File: src/rtl/coin_lane_scheduler_if.sv
// Frame-sync, game-state and per-lane coin signals between the coin scheduler and
// the rest of the penguin runner.
interface coin_lane_scheduler_if;
  logic        i_v_sync;
  logic        i_enable;
  logic [1:0]  i_penguin_lane;
  logic [15:0] o_coin_y_left;
  logic [15:0] o_coin_y_center;
  logic [15:0] o_coin_y_right;
  logic [2:0]  o_coin_active;
  logic [15:0] o_score;
  logic [2:0]  o_collect_pulse;
  logic [2:0]  o_miss_pulse;

  modport slave (
    input  i_v_sync, i_enable, i_penguin_lane,
    output o_coin_y_left, o_coin_y_center, o_coin_y_right,
    output o_coin_active, o_score, o_collect_pulse, o_miss_pulse
  );

  modport master (
    output i_v_sync, i_enable, i_penguin_lane,
    input  o_coin_y_left, o_coin_y_center, o_coin_y_right,
    input  o_coin_active, o_score, o_collect_pulse, o_miss_pulse
  );
endinterface

File: src/rtl/coin_lane_scheduler.sv
// Three-lane coin controller: frame tick from v_sync, LFSR-driven spawning,
// per-lane depth FSMs, collection scoring and miss detection.
module coin_lane_scheduler #(
  parameter int unsigned Y_END       = 592,
  parameter int unsigned SCORE_Y_MIN = 500,
  parameter int unsigned GAP_MIN     = 60,
  parameter logic [15:0] LFSR_SEED   = 16'hACE1
) (
  input logic                  i_clk,
  input logic                  i_rst,
  coin_lane_scheduler_if.slave bus
);

  localparam logic [15:0] YEnd     = 16'(Y_END);
  localparam logic [15:0] ScoreMin = 16'(SCORE_Y_MIN);
  localparam logic [6:0]  GapMin   = 7'(GAP_MIN);

  typedef enum logic [1:0] {StIdle, StFall, StCollected} lane_state_e;

  logic          sync1_q, sync2_q, sync3_q;
  logic          tick;
  logic          act;
  logic [15:0]   lfsr_q, lfsr_d, lfsr_next;
  logic [6:0]    gap_q, gap_d, gap_dec;
  lane_state_e   state_q [3];
  lane_state_e   state_d [3];
  logic [15:0]   y_q [3];
  logic [15:0]   y_d [3];
  logic [2:0]    active_q, active_d;
  logic [15:0]   score_q, score_d;
  logic [2:0]    collect_q, collect_d;
  logic [2:0]    miss_q, miss_d;
  logic          hit;
  logic [1:0]    sel;

  assign tick      = sync2_q & ~sync3_q;
  assign act       = tick & bus.i_enable;
  assign lfsr_next = {lfsr_q[14:0], lfsr_q[15] ^ lfsr_q[13] ^ lfsr_q[12] ^ lfsr_q[10]};
  assign sel       = lfsr_next[1:0];
  assign gap_dec   = (gap_q == 7'd0) ? 7'd0 : gap_q - 7'd1;

  always_comb begin
    lfsr_d    = lfsr_q;
    gap_d     = gap_q;
    score_d   = score_q;
    active_d  = active_q;
    collect_d = 3'b000;
    miss_d    = 3'b000;
    hit       = 1'b0;
    for (int k = 0; k < 3; k++) begin
      state_d[k] = state_q[k];
      y_d[k]     = y_q[k];
    end

    if (act) begin
      lfsr_d = lfsr_next;
      for (int k = 0; k < 3; k++) begin
        unique case (state_q[k])
          StFall: begin
            // Collection is judged on the pre-increment depth.
            if (y_q[k] > ScoreMin && y_q[k] < YEnd && bus.i_penguin_lane == 2'(k)) begin
              state_d[k]   = StCollected;
              collect_d[k] = 1'b1;
              hit          = 1'b1;
            end else if (y_q[k] + 16'd1 == YEnd) begin
              state_d[k] = StIdle;
              y_d[k]     = 16'd0;
              miss_d[k]  = 1'b1;
            end else begin
              y_d[k] = y_q[k] + 16'd1;
            end
          end
          StCollected: begin
            state_d[k] = StIdle;
            y_d[k]     = 16'd0;
          end
          default: begin
            state_d[k] = StIdle;
            y_d[k]     = 16'd0;
          end
        endcase
      end

      if (hit && score_q != 16'hFFFF) begin
        score_d = score_q + 16'd1;
      end

      // Spawn sees lane states after this tick's update; sel==3 retries next tick.
      gap_d = gap_dec;
      if (gap_dec == 7'd0 && sel != 2'd3) begin
        gap_d = GapMin + {1'b0, lfsr_next[7:2]};
        for (int k = 0; k < 3; k++) begin
          if (sel == 2'(k) && state_d[k] == StIdle) begin
            state_d[k] = StFall;
            y_d[k]     = 16'd0;
          end
        end
      end

      for (int k = 0; k < 3; k++) begin
        active_d[k] = (state_d[k] == StFall);
      end
    end
  end

  always_ff @(posedge i_clk or posedge i_rst) begin
    if (i_rst) begin
      sync1_q   <= 1'b0;
      sync2_q   <= 1'b0;
      sync3_q   <= 1'b0;
      lfsr_q    <= LFSR_SEED;
      gap_q     <= GapMin;
      active_q  <= 3'b000;
      score_q   <= 16'd0;
      collect_q <= 3'b000;
      miss_q    <= 3'b000;
      for (int k = 0; k < 3; k++) begin
        state_q[k] <= StIdle;
        y_q[k]     <= 16'd0;
      end
    end else begin
      sync1_q   <= bus.i_v_sync;
      sync2_q   <= sync1_q;
      sync3_q   <= sync2_q;
      lfsr_q    <= lfsr_d;
      gap_q     <= gap_d;
      active_q  <= active_d;
      score_q   <= score_d;
      collect_q <= collect_d;
      miss_q    <= miss_d;
      for (int k = 0; k < 3; k++) begin
        state_q[k] <= state_d[k];
        y_q[k]     <= y_d[k];
      end
    end
  end

  assign bus.o_coin_y_left   = y_q[0];
  assign bus.o_coin_y_center = y_q[1];
  assign bus.o_coin_y_right  = y_q[2];
  assign bus.o_coin_active   = active_q;
  assign bus.o_score         = score_q;
  assign bus.o_collect_pulse = collect_q;
  assign bus.o_miss_pulse    = miss_q;

endmodule

File: src/flat_wrapper.sv
// flat-port wrapper written by rule: the top's interface ports become plain ports
module coin_lane_scheduler_flat 
#(
  parameter int unsigned Y_END       = 592,
  parameter int unsigned SCORE_Y_MIN = 500,
  parameter int unsigned GAP_MIN     = 60,
  parameter logic [15:0] LFSR_SEED   = 16'hACE1
)
  (i_clk, i_rst, bus_i_v_sync, bus_i_enable, bus_i_penguin_lane, bus_o_coin_y_left, bus_o_coin_y_center, bus_o_coin_y_right, bus_o_coin_active, bus_o_score, bus_o_collect_pulse, bus_o_miss_pulse);
  coin_lane_scheduler_if bus_i ();
  input logic i_clk;
  input logic i_rst;
  input wire logic [$bits(bus_i.i_v_sync)-1:0] bus_i_v_sync;
  input wire logic [$bits(bus_i.i_enable)-1:0] bus_i_enable;
  input wire logic [$bits(bus_i.i_penguin_lane)-1:0] bus_i_penguin_lane;
  output wire logic [$bits(bus_i.o_coin_y_left)-1:0] bus_o_coin_y_left;
  output wire logic [$bits(bus_i.o_coin_y_center)-1:0] bus_o_coin_y_center;
  output wire logic [$bits(bus_i.o_coin_y_right)-1:0] bus_o_coin_y_right;
  output wire logic [$bits(bus_i.o_coin_active)-1:0] bus_o_coin_active;
  output wire logic [$bits(bus_i.o_score)-1:0] bus_o_score;
  output wire logic [$bits(bus_i.o_collect_pulse)-1:0] bus_o_collect_pulse;
  output wire logic [$bits(bus_i.o_miss_pulse)-1:0] bus_o_miss_pulse;
  assign bus_i.i_v_sync = bus_i_v_sync;
  assign bus_i.i_enable = bus_i_enable;
  assign bus_i.i_penguin_lane = bus_i_penguin_lane;
  assign bus_o_coin_y_left = bus_i.o_coin_y_left;
  assign bus_o_coin_y_center = bus_i.o_coin_y_center;
  assign bus_o_coin_y_right = bus_i.o_coin_y_right;
  assign bus_o_coin_active = bus_i.o_coin_active;
  assign bus_o_score = bus_i.o_score;
  assign bus_o_collect_pulse = bus_i.o_collect_pulse;
  assign bus_o_miss_pulse = bus_i.o_miss_pulse;
  coin_lane_scheduler #(.Y_END(Y_END), .SCORE_Y_MIN(SCORE_Y_MIN), .GAP_MIN(GAP_MIN), .LFSR_SEED(LFSR_SEED)) u_core (.i_clk(i_clk), .i_rst(i_rst), .bus(bus_i));
endmodule
File: config.mk
export PLATFORM = asap7
export DESIGN_NAME = coin_lane_scheduler_flat
export DESIGN_NICKNAME = d
export VERILOG_FILES = /design/src/rtl/coin_lane_scheduler_if.sv /design/src/rtl/coin_lane_scheduler.sv /design/src/flat_wrapper.sv
export SDC_FILE = /design/constraint.sdc
export NUM_CORES = 1
export LEC_CHECK = 0
export BUFFER_PORTS_ARGS = -buffer_cell BUFx2_ASAP7_75t_R
export CAP_MARGIN = 20
export CORE_MARGIN = 1.5
export CORE_UTILIZATION = 50
export CORNER = BC
export CTS_CLUSTER_DIAMETER = 50
export DETAILED_ROUTE_END_ITERATION = 8
export GPL_TIMING_DRIVEN = 0
export PLACE_DENSITY = 0.69
export SLEW_MARGIN = 20
export SYNTH_ARGS = -nofsm -noshare
export SYNTH_HDL_FRONTEND = slang
export SYNTH_SLANG_ARGS = --single-unit
File: constraint.sdc
# times in ps, capacitances in fF
create_clock -name i_clk -period 770 [get_ports i_clk]
set_input_delay 115.5 -clock i_clk [delete_from_list [all_inputs] [get_ports i_clk]]
set_output_delay 115.5 -clock i_clk [all_outputs]
set_load 2 [all_outputs]
# After elaboration in Yosys (flattened, before gate mapping)

Cells that the tools add are included.

Flip-flop bits (word level): 105
Logic and storage cells: 121
Output and inout port bits: 73

Reduce and logical (&&, ||, !) cells: 19
Equality and inequality tests: 15
Muxes and demuxes: 54
$add $sub $neg: 6
Order comparisons: 6
Bitwise logic cells: 6

Operator list:

| operator                                              | number |
|---|---|
| 2-to-1 mux 16 bit                                     | 12 |
| adder 16 x 1 -> 16 bit (second input constant)        | 4 |
| == test 16 x 10 -> 1 bit (second input constant)      | 3 |
| > comparator 16 x 9 -> 1 bit (second input constant)  | 3 |
| < comparator 16 x 10 -> 1 bit (second input constant) | 3 |
| 2-to-1 mux 48 bit                                     | 1 |
| 2-to-1 mux 2 bit                                      | 15 |
| 2-to-1 mux 1 bit                                      | 20 |
| == test 2 x 1 -> 1 bit (second input constant)        | 8 |
| inequality test 16 bit (second input constant)        | 1 |
| zero test 7 bit                                       | 2 |
| 2-to-1 mux 7 bit                                      | 2 |
| 2-to-1 mux 6 bit                                      | 2 |
| logical AND 1 bit                                     | 11 |
| zero test 2 bit                                       | 5 |
| adder 6 x 6 -> 7 bit (first input constant)           | 1 |
| subtractor 7 x 1 -> 7 bit (second input constant)     | 1 |
| 2-to-1 mux 3 bit                                      | 2 |
| == test 2 bit (second input constant)                 | 2 |
| bitwise XOR 1 bit                                     | 3 |
| bitwise AND 1 bit                                     | 2 |
| inequality test 2 bit (second input constant)         | 1 |
| AND reduction 2 bit                                   | 1 |
| NOT 1 bit                                             | 1 |

# Longest topological paths before layout

Gate-level depths: netlist (run 1).

Depth in word-level cells: 12
Depth in mapped cells: 9
Gate-level depth less buffers: 7

# Least setup slack after synthesis (run 1)

No wires, ideal clock.

Kind: input port to flip-flop
Start: in bus_i_enable
End: reg u_core.score_q[3], in the netlist u_core.bus.o_score[3]
Path buffers: 2
Cell stages on the path: 8
Setup time: 14.7 ps
Data required time: 755.3 ps
Data arrival time: 285.4 ps
Slack: 469.9 ps
Path through: AND3x1 BUFx2 AND2x2 AND5x1 OAI21x1 BUFx2 OR4x1 XNOR2x2

Cells in the longest elaborated chain, start to end: 2

RTL lines:

| what                          | line                       | source |
|---|---|---|
| start, declared               | flat_wrapper.sv:14         | `input wire logic [$bits(bus_i.i_enable)-1:0] bus_i_enable;` |
| bitwise AND 1 bit             | coin_lane_scheduler.sv:37  | `assign act = tick & bus.i_enable;` |
| AND reduction 2 bit (no line) | n/a                        |  |
| end signal, assigned          | coin_lane_scheduler.sv:128 | `score_q <= score_d;` |
| end, declared                 | coin_lane_scheduler.sv:30  | `logic [15:0] score_q, score_d;` |

Every way passes these cells.
A chain may end at the register's enable or synchronous reset.

# Worst setup path in the final report (run 1)

Start: reg u_core.score_q[1], in the netlist u_core.bus.o_score[1]
End: reg u_core.score_q[10], in the netlist u_core.bus.o_score[10]

Cells in the longest elaborated chain, start to end: 3
Elaborated cells between the ends (all ways): 4

RTL lines:

| what |
|---|
| parallel branches: the longest is 3 deep, another holds adder 16 x 1 -> 16 bit |

Several ways; the timed one is not identified.

==> summary by stage, run 1 <==
Worst setup path
Traced cell by cell, the critical path runs through OR5x1, OR4x1, OR3x1, OR3x1, OAI21x1, BUFx2, OR4x1, XNOR2x2. The worst setup path category is flip-flop to flip-flop. The launching element type of the critical path is a flip-flop.

The worst-path maximum fanout is 10. STA classifies the critical path endpoint as a flip-flop. The slowest stage of the critical path is the DFFASRHQNx1 cell. The data required time at the worst endpoint is 807 ps. The internal reg-to-reg setup slack is 474 ps.

The largest single stage delay on the critical path is 58 ps. The arrival time reported for the critical path endpoint is 333 ps.

Timing
The minimum clock period after layout is 296 ps. The tightest hold path in the finished design has a slack of 32.8 ps. The worst clock skew is 4.15 ps. The highest clock rate is 3.38 GHz.

The worst max-slew margin expressed relative to the limit is 63.9%. The setup TNS is 0 ps. The worst path uses 38.4% of the clock period. The final hold violation count is 0.

Setup repair after global routing left no endpoint under its margin. At the pin with the least slew margin, the transition time is 115 ps. Setup violations remaining at the end of the flow were counted as 0.

The total count of max-transition violations in the final report is 0.

Synth
The xor and xnor fraction of the mapped netlist area is 4.08%. By area the synthesized netlist is led by DFFASRHQNx1 45%, AO21x1 6.0%, INVx1 5.1%. The most frequently used cell type in the post-synthesis netlist is DFFASRHQNx1.

The post-synthesis adder-cell area fraction is 0%. Ranked by instance count, the synthesized netlist is headed by 102 x DFFASRHQNx1, 101 x INVx1, 59 x AO21x1. After synthesis, the largest family of logic cells by area is compound AO/OA/AOI/OAI gates. Summed over all instances, the cell type with the most area after synthesis is DFFASRHQNx1. In this run the biggest area consumer among cell types represents 44.7% of the synthesized area. In the synthesized netlist the async set-or-reset flop fraction comes to 100%. The distinct cell type count after synthesis is 38. The count of state elements after synthesis is 102. After synthesis, flip-flops and latches occupy 44.7% of the total area. The synthesized netlist cell count is 624. After synthesis, the mean cell area works out to 0.139 sq um. The simple-gate share of the synthesized area is 21.1%. The synthesis warning total is 1. The synthesized netlist devotes 22.4% of its cell area to compound gates. For this run, the leading register cell type out of synthesis is DFFASRHQNx1.

Summing every instance area after synthesis gives 86.6 sq um.

Routing
The routed design uses 979 um of M3 wire. The detailed-routing iteration count for the pre-antenna-repair pass is 4. Across all layers, the routed design uses 6522 vias. In this run, the number of DRC markers left after iteration 0 of detailed routing was 132. The routed design has 1850 um of wire.

After detailed routing, the average wire length per cell comes to 2.02 um. The routed design uses 133 um of M4 wire. For this block, wires on M2 add up to 692 um.

Dividing the detail-routed via count by the number of cells gives 7.11. For this run, design rule violations remaining after detail routing come to 0. The highest layer touched by signal routing is M5.

The detail route stage leaves a number of antenna-violating nets equal to 0.

Clocking
The count of buffers added by post-CTS timing repair for setup is 0. The number of cells upsized or downsized after cts is 0. The number of clock sinks is 102. The total CTS buffers is 9. After clock tree synthesis, the clock-pin slew on the worst setup and hold paths is 23 ps. TritonCTS built the clock tree. The insertion delay to the later sink of the worst-skew pair is 51 ps. The H-tree generated during clock tree synthesis spans 3 levels. The clock tree buffer depth is 2. The buffer cell driving the clock tree root is BUFx4.

Buffers inserted to repair hold after CTS numbered 0.

Global routing
Summed over all layers, the global routing overflow is 0. The wire length of the first global-routing pass is 3020 um. The via count of the first global-routing pass is 5972. Entering global routing, the biggest net connects 48 pins. The overall track demand over capacity in global routing is 8.69%.

Die
The area of the core region is 170 sq um. For this configuration, the core starts out at a cell density of 50.9%. In this run the horizontal extent of the chip is 16.2 um. The vertical extent of the die is 16.2 um. The die covers 261 sq um. In this run the count of I/O pins placed on the die edge is 79. The total number of placement rows is 48.

Place
Input and output buffers added on the ports amount to 78. The number of placed cells counting well taps is 901. The routability congestion estimate from global placement is 0.558. Summed over all nets, the half-perimeter wirelength after detailed placement is 1400 um.

Cells and area
After the last flow step, the layout net total stands at 822. The number of diodes is 0. Of the cells placed in the final design, the portion with a size suffix greater than 1 is 29.5%.

The finished layout holds 917 standard cells, fillers aside. The area added between synthesis and finish is 17.9%.

Worst hold path
The path class of the lowest-slack min-delay path is flip-flop to flip-flop.

Run
Max-cap violations in this run came to 0.

Pwr
Summed over all cells, the static leakage comes to 54.6 nW. The total power after layout is 0.404 mW. The power density normalized to cell area is 3960 mW/mm^2.

The maximum VDD drop is 1.30 mV.

Run status
The run finished with clean final reports.
worst max-delay path, delay by kind of cell, from the launching register on:
| kind | cells | cell delay, ps |
|---|---|---|
| DFF | 1 | 58 |
| and+or+nand+nor | 5 | 164 |
| AOI/OAI and AO/OA | 1 | 8 |
| xor gates and xnor gates | 1 | 20 |
| buffers and inverters | 1 | 28 |
layer usage:
metal  GRT usage, %  up-vias
M1                -     2451
M2             20.0     3655
M3             18.5      353
M4             1.56       63
M5             2.06        0
M6                0        0
M7                0        -
stage by stage:
step | util [%] | area [sq um] | setup slack, ps
floorplan | - | 91.0 | 375
global placement | 58.5 | 99.5 | 290
detailed placement | 58.9 | 100 | 439
CTS | 60.0 | 102 | 476
global route | 60.0 | 102 | 467
finish | 60.0 | 102 | 474
state kept, by name, indices dropped and copies added (netlist names):
| name | cells |
|---|---|
| u_core.bus.o_coin_y_center | 16 |
| u_core.bus.o_coin_y_left | 16 |
| u_core.bus.o_coin_y_right | 16 |
| u_core.bus.o_score | 16 |
| u_core.lfsr_q | 16 |
| u_core.gap_q | 7 |
| u_core.state_q | 6 |
| u_core.bus.o_collect_pulse | 3 |
| u_core.bus.o_miss_pulse | 3 |
| u_core.sync1_q | 1 |
| u_core.sync2_q | 1 |
| u_core.sync3_q | 1 |
placed cells by master, fill, tap and decap left out, drive strengths merged:
master and instances:
AND5 9, DFFASRHQN 102, AOI211 3, AO31 1, INV 105, OA21 25, BUF 121, AOI22 1
OAI21 28, NOR3 1, AO21 64, OR3 25, OR4 22, OA222 1, AO32 16, NOR2 10
TIEHI 102, AO211 1, OR2 15, AO221 4, AND3 26, AND2 29, AND4 10, NAND2 28
NAND3 2, XNOR2 20, AO22 5, AOI21 22, XOR2 2, OA211 8, OR5 13
cell families after synthesis:
logic type,Yosys count
AOI/OAI and AO/OA,179
buffers and inverters,130
DFF,102
and+or+nand+nor,190
other,1
xor gates and xnor gates,22
cell type report:
type	count	area (sq um)
Fill cell	944	68.0
Multi-Input combinational cell	391	41.2
Sequential cell	102	38.7
Timing Repair Buffer	80	6.33
Tie cell	102	4.46
Inverter	101	4.45
Tap cell	96	2.80
Buffer	29	2.26
Clock buffer	12	1.56
Clock inverter	4	0.321
report_power, final:
| group | total, mW | internal [mW] | switching [mW] |
|---|---|---|---|
| clock | 0.124 | 0.0544 | 0.0691 |
| sequential | 0.183 | 0.161 | 0.0218 |
| combinational | 0.0975 | 0.0467 | 0.0508 |
path summary, 6_finish.rpt:
check                                                     to                   from  cells past startpoint
max in group asynchronous                  u_core.lfsr_q[15]                  i_rst                      4
worst min-delay path                          u_core.sync2_q         u_core.sync1_q                      1
min in group asynchronous       u_core.bus.o_coin_y_right[5]                  i_rst                      2
worst max register to register        u_core.bus.o_score[10]  u_core.bus.o_score[1]                      8
worst max-delay path                  u_core.bus.o_score[10]  u_core.bus.o_score[1]                      8
worst min register to register                u_core.sync2_q         u_core.sync1_q                      1
Power figures use the tool's default switching activity.
==> inputs of run 2 (changes only) <==
- clock period: 770 -> 280 ps (I/O delays scaled with it)
==> run 2 against run 1 <==
Effect of this change: die area is the same; non-clock buffer count grew 21; worst setup slack got worse by 470 ps; via count is 3.6% higher; maximum frequency is 7.8% higher; clock skew down 0.33 ps; register-to-register slack worse by 470 ps; worst hold slack lost 32 ps; critical endpoint is now u_core.bus.o_coin_y_left[1]; largest cell class unchanged.
==> summary by stage, run 2 (synthesis gave the netlist of run 1 again) <==
Cells and area
The leading cell type in the layout, fill and taps excluded is BUFx2. The non-filler instance count after layout was 938 (+2.3%). The number of diodes is 0 (unchanged). The number of nets in the layout was 843 (+2.6%). The share of the core filled with cells in the final layout is 61.0% (+1.0 points). The proportion of layout cells with a drive suffix above 1 is 31.5% (+2.0 points). Relative to the synthesized area, the layout overhead comes to 19.9%. In the layout the commonest cells are 108 x BUFx2, 102 x DFFASRHQNx1, 102 x TIEHIx1, 100 x INVx1, 59 x AO21x1.

Worst setup path
The number of buffer and inverter instances along the worst setup path is 2 (+1). STA classifies the critical path startpoint as a flip-flop. The arrival time reported for the critical path endpoint came to 323 ps (-9 ps).

The delay of the slowest cell on the worst path is 49 ps (-9 ps). Traced cell by cell, the critical path runs through OR4x2, OR5x1, BUFx6f, OR5x1, AO221x1, AND3x2, BUFx6f, AO21x1, AO21x2. The family with the most delay on the worst path is simple AND/OR/NAND/NOR gates.

STA classifies the critical path endpoint as a flip-flop. For this design, the slowest cell found on the critical path is DFFASRHQNx1. The worst-path maximum fanout was 10 (unchanged).

The data required time at the worst endpoint is 329 ps (-478 ps). The worst setup path category is flip-flop to flip-flop.

Timing
The minimum clock period after layout was 275 ps (-21.3 ps). The final setup violation count is 0 (unchanged). The setup TNS is 0 ps (unchanged).

The highest clock rate is 3.64 GHz (+7.8%). The transition time of the tightest slew-check pin is 77.7 ps (-37.7 ps). The worst max-slew margin expressed relative to the limit was 75.7% (+12 points). The total count of max-transition violations in the final report was 0 (unchanged). The final hold violation count is 0 (unchanged). The worst hold slack is 0.802 ps (-32.0 ps). Setup repair after global routing left no endpoint under its margin. The worst clock skew is 3.82 ps (-0.330 ps). The part of the cycle the worst path needs is 98.1% (+60 points).

Routing
The routed wire length came to 1880 um (+1.3%). The ratio of routed vias to standard cells is 7.21 (+1.3%). The wire length per cell after detailed routing is 2.00 um (-0.97%). The total number of vias is 6760 (+3.6%). The antenna violation net count after detailed routing is 0 (unchanged). The number of design rule violations left after detail routing was 0 (unchanged).

The number of DRC violations after detailed-routing iteration 0 came to 180 (+36%). The detailed-routing iteration count for the pre-antenna-repair pass was 4 (unchanged).

Pwr
The maximum VDD drop came to 4.01 mV (+210%). The power density normalized to cell area came to 10600 mW/mm^2 (+170%). The total leakage power is 57.5 nW (+5.3%).

Clocking
The cell sitting at the root of the clock tree is a BUFx4. The number of levels the H-tree was split into is 3 (unchanged). The insertion delay to the later sink of the worst-skew pair is 50 ps (about the same). The clock tree buffer depth is 2 (unchanged). The number of clock sinks came to 102 (unchanged).

The clock transition at the registers of the reported paths was 22 ps (about the same). TritonCTS built the clock tree. The total CTS buffers is 9 (unchanged).

Global routing
The via count of the first global-routing pass is 5990 (+0.30%). The overall track demand over capacity in global routing is 8.59% (-0.11 points). The residual overflow from global routing came to 0 (unchanged). The largest net degree at the start of global routing is 46 (-4.2%). The wire length of the first global-routing pass is 2990 um (-1.1%).

Run
The number of maximum-capacitance constraint violations came to 0 (unchanged).

Die
The initial core utilization came to 50.9% (unchanged). The area of the core region was 170 sq um (unchanged). The chip width is 16.2 um (unchanged).

The vertical extent of the die is 16.2 um (unchanged). The area of the die came to 261 sq um (unchanged). The number of placed I/O pins is 79 (unchanged). The total number of placement rows was 48 (unchanged).

Place
The number of placed cells counting well taps is 901 (unchanged). The routability congestion estimate from global placement is 0.558 (+0.11%). The number of buffer cells added on primary ports is 78 (unchanged).

The HPWL after detailed placement is 1410 um (+0.41%).

Run status
The run finished with clean final reports.

Worst hold path
The path class of the lowest-slack min-delay path is primary input to asynchronous set/reset pin.
[run 2: path summary, 6_finish.rpt]
| path | from | to | slack, ps | cells past startpoint |
|---|---|---|---|---|
| max reg2reg | u_core.bus.o_coin_y_left[5] | u_core.bus.o_coin_y_left[1] | 5 | 9 |
| min in group i_clk | bus_i_v_sync | u_core.sync1_q | 12 | 3 |
| min | i_rst | u_core.bus.o_coin_y_center[5] | 0.8 | 2 |
| min reg2reg | u_core.sync1_q | u_core.sync2_q | 32 | 1 |
| max | u_core.bus.o_coin_y_left[5] | u_core.bus.o_coin_y_left[1] | 5 | 9 |
| max in group asynchronous | i_rst | u_core.lfsr_q[6] | 193 | 3 |
[run 2: repair_timing]
action | CTS | global route
hold endpoints to repair | 1 | 0
setup buffers | 11 | 8
resized for setup | 1 | 3
hold buffers | 2 | 0
endpoints found under the setup margin | 14 | 14
pin swaps | 2 | 3
[run 2: where the power goes]
part	leakage (nW)	total [mW]	internal, mW	switching [mW]
logic	45.0	0.280	0.134	0.145
clock network	1.39	0.324	0.143	0.181
registers	11.2	0.499	0.443	0.0558
total	57.5	1.10	0.720	0.382
[run 2: metal layers]
layer	global-route usage, %	up-vias	wire [um]
M1	-	2493	-
M2	19.8	3764	686
M3	18.2	432	976
M4	1.64	71	161
M5	1.99	0	50
M6	0	0	0
M7	0	-	0
[run 2: layout make-up]
cell class / instances / area [sq um]
fillers: 955 / 66.3
multi-input cells: 391 / 41.2
flip-flops and latches: 102 / 38.7
repair buffers: 101 / 8.14
tie cells: 102 / 4.46
inverters: 101 / 4.45
well taps: 96 / 2.80
plain buffers: 29 / 2.29
clock buffers: 14 / 1.60
clock inverters: 2 / 0.160
[run 2: through the flow]
| step | worst slack [ps] | area (sq um) | total power [mW] |
|---|---|---|---|
| detailed placement | -10.2 | 100 | 0.782 |
| CTS | 0.259 | 103 | 1.11 |
| floorplan | 8.52 | 91.0 | 0.728 |
| global route | 0.779 | 104 | 1.14 |
| global placement | -9.68 | 99.5 | 0.776 |
| finish | 5.29 | 104 | 1.10 |
[run 2: worst register-to-register path, delay by kind of cell, from the launching register on]
| family | cells | stage delay, ps |
|---|---|---|
| and+or+nand+nor | 4 | 131 |
| AOI/OAI and AO/OA | 3 | 60 |
| DFF | 1 | 49 |
| buffers and inverters | 2 | 33 |
==> inputs of run 3 (changes only) <==
--- a/config.mk
+++ b/config.mk
@@ -10,3 +10,3 @@
 export CORE_MARGIN = 1.5
-export CORE_UTILIZATION = 50
+export CORE_UTILIZATION = 49
 export CORNER = BC
@@ -15,4 +15,3 @@
 export GPL_TIMING_DRIVEN = 0
-export PLACE_DENSITY = 0.69
-export SLEW_MARGIN = 20
+export PLACE_DENSITY = 0.67
 export SYNTH_ARGS = -nofsm -noshare
--- a/constraint.sdc
+++ b/constraint.sdc
@@ -4,2 +4,2 @@
 set_output_delay 42 -clock i_clk [all_outputs]
-set_load 2 [all_outputs]
+set_load 0.5 [all_outputs]
==> run 3 against run 2 <==
Effect of this change: sequential share of layout area decreased by 0.21 points; power decreased by 0.27%; die area increased by 1.7%; first-iteration DRC count decreased by 21%; flip-flop and latch count unchanged; worst setup slack improved by 0.22 ps; cell count increased by 0.64%; maximum frequency about the same; sequential power about the same; worst hold slack improved by 5.4 ps; combinational power decreased by 4%.
==> summary by stage, run 3 (synthesis gave the netlist of run 1 again) <==
Run status
The flow ran to the end, and the final reports show no timing, DRC or antenna violations.

Routing
The ratio of routed vias to standard cells was 7.17 (-0.49%). The total number of vias was 6770 (+0.15%). The routed wire length is 1900 um (+1.1%).

The antenna violation net count after detailed routing was 0 (unchanged). The wire length per cell after detailed routing is 2.01 um (+0.48%). The number of DRC violations after detailed-routing iteration 0 is 142 (-21%). The detailed-routing iteration count for the pre-antenna-repair pass is 4 (unchanged).

The number of design rule violations left after detail routing is 0 (unchanged).

Cells and area
The fill cell total of the finished layout is 947 (-0.84%). The proportion of layout cells with a drive suffix above 1 is 32.1% (+0.60 points). The number of nets in the layout is 849 (+0.71%). The share of the core filled with cells in the final layout is 60.9% (-0.15 points). The area added between synthesis and finish is 20.6%. The leading cell type in the layout, fill and taps excluded is BUFx2. The non-filler instance count after layout is 944 (+0.64%). The number of diodes is 0 (unchanged).

The library cells used most frequently in the layout, excluding fill and tap cells, are 107 x BUFx2, 102 x DFFASRHQNx1, 102 x TIEHIx1, 100 x INVx1, 59 x AO21x1. The final cell area excluding filler cells was 104 sq um (+0.58%).

Timing
The worst max-slew margin expressed relative to the limit was 72.1% (-3.6 points). The worst hold slack is 6.21 ps (+5.41 ps). The setup TNS is 0 ps (unchanged). The part of the cycle the worst path needs was 98.0% (about the same). The total count of max-transition violations in the final report is 0 (unchanged).

The highest clock rate is 3.64 GHz (about the same). The final hold violation count is 0 (unchanged). The final worst setup slack is 5.52 ps (+0.223 ps). The minimum clock period after layout came to 274 ps (-0.223 ps). The worst clock skew is 3.98 ps (+0.158 ps). The final setup violation count came to 0 (unchanged). The transition time of the tightest slew-check pin is 89.4 ps (+11.6 ps).

Worst setup path
The worst setup path category is flip-flop to flip-flop. The signal on the critical path passes through OR4x2, OR5x1, BUFx6f, OR5x1, AO221x1, AND3x2, BUFx6f, AO21x1, AO21x2. The worst-path maximum fanout is 10 (unchanged).

The number of buffer and inverter instances along the worst setup path was 2 (unchanged). The delay of the slowest cell on the worst path is 49 ps (about the same). The family with the most delay on the worst path is simple AND/OR/NAND/NOR gates. The data required time at the worst endpoint is 328 ps (about the same).

STA classifies the critical path endpoint as a flip-flop. The arrival time reported for the critical path endpoint is 323 ps (about the same). Among all stages on the critical path, the largest delay is contributed by DFFASRHQNx1. The worst setup path is launched from a flip-flop.

Global routing
The M3 track demand over resource in global routing is 17.7% (-0.50 points). The M2 track demand over resource in global routing was 19.9% (+0.17 points). The residual overflow from global routing was 0 (unchanged).

The most congested layer reported by global routing is M2. The via count of the first global-routing pass came to 5884 (-1.8%). The largest net degree at the start of global routing is 42 (-8.7%). The wire length of the first global-routing pass was 2980 um (-0.23%).

The overall track demand over capacity in global routing is 8.54% (-0.049 points). The M4 global-route usage is 1.69% (+0.053 points).

Die
The area of the die was 265 sq um (+1.7%). The vertical extent of the die was 16.3 um (+0.83%). The total number of placement rows is 48 (unchanged). The chip width is 16.3 um (+0.83%).

The initial core utilization is 50.5% (-0.42 points). The area of the core region is 171 sq um (+0.82%). The number of placed I/O pins is 79 (unchanged).

Place
The HPWL after detailed placement is 1420 um (+0.95%). The number of buffer cells added on primary ports was 78 (unchanged). The routability congestion estimate from global placement was 0.554 (-0.72%).

The post-placement worst setup slack came to -11.1 ps (-0.971 ps). The number of placed cells counting well taps is 901 (unchanged). The standard cell area after detailed placement is 100 sq um (about the same).

Clocking
The number of clock sinks came to 102 (unchanged). The clock transition at the registers of the reported paths is 23 ps (about the same). TritonCTS built the clock tree.

The insertion delay to the later sink of the worst-skew pair is 50 ps (about the same). The cell sitting at the root of the clock tree is a BUFx4. The total CTS buffers is 9 (unchanged). The number of levels the H-tree was split into came to 3 (unchanged).

The clock tree buffer depth was 2 (unchanged).

Pwr
The total power after layout was 1.10 mW (-0.27%). The power density normalized to cell area is 10500 mW/mm^2 (-0.84%). The total leakage power is 58.5 nW (+1.7%). The maximum VDD drop is 3.37 mV (-16%).

Worst hold path
The worst hold path belongs to the class primary input to asynchronous set/reset pin.

Run
The number of maximum-capacitance constraint violations is 0 (unchanged).
run 3: power by group:
part	switching [mW]	internal, mW
clock	0.182	0.150
combinational	0.135	0.134
sequential	0.0557	0.443
total	0.373	0.727
run 3: cell type report:
class	instances	area (sq um)	area share [%]
multi-input cells	391	41.2	39.5
clock buffers	14	1.69	1.62
repair buffers	107	8.66	8.30
flip-flops and latches	102	38.7	37.0
clock inverters	2	0.160	0.154
well taps	96	2.80	2.68
tie cells	102	4.46	4.27
inverters	101	4.43	4.25
plain buffers	29	2.27	2.18
run 3: what timing repair did:
action,4_1_cts,5_1_grt
gates resized for setup,2,2
setup buffers,10,15
endpoints found under the hold margin,1,0
hold buffers,2,0
endpoints found under the setup margin,14,13
pin swaps,1,4
run 3: final timing paths:
kind	start	end	slack (ps)	cells past startpoint
min in group i_clk	bus_i_v_sync	u_core.sync1_q	12	3
max in group asynchronous	i_rst	u_core.gap_q[5]	185	3
hold / removal	i_rst	u_core.bus.o_coin_y_center[6]	6	2
setup reg to reg	u_core.bus.o_coin_y_left[3]	u_core.bus.o_coin_y_left[4]	6	9
setup / recovery	u_core.bus.o_coin_y_left[3]	u_core.bus.o_coin_y_left[4]	6	9
hold reg to reg	u_core.sync1_q	u_core.sync2_q	33	1
run 3: per-layer routing:
metal / part of all wire, % / vias up / wire length [um]
M1: - / 2505 / -
M2: 37 / 3784 / 706
M3: 51 / 416 / 968
M4: 8.6 / 65 / 163
M5: 3.1 / 0 / 58
M6: 0 / 0 / 0
M7: 0 / - / 0
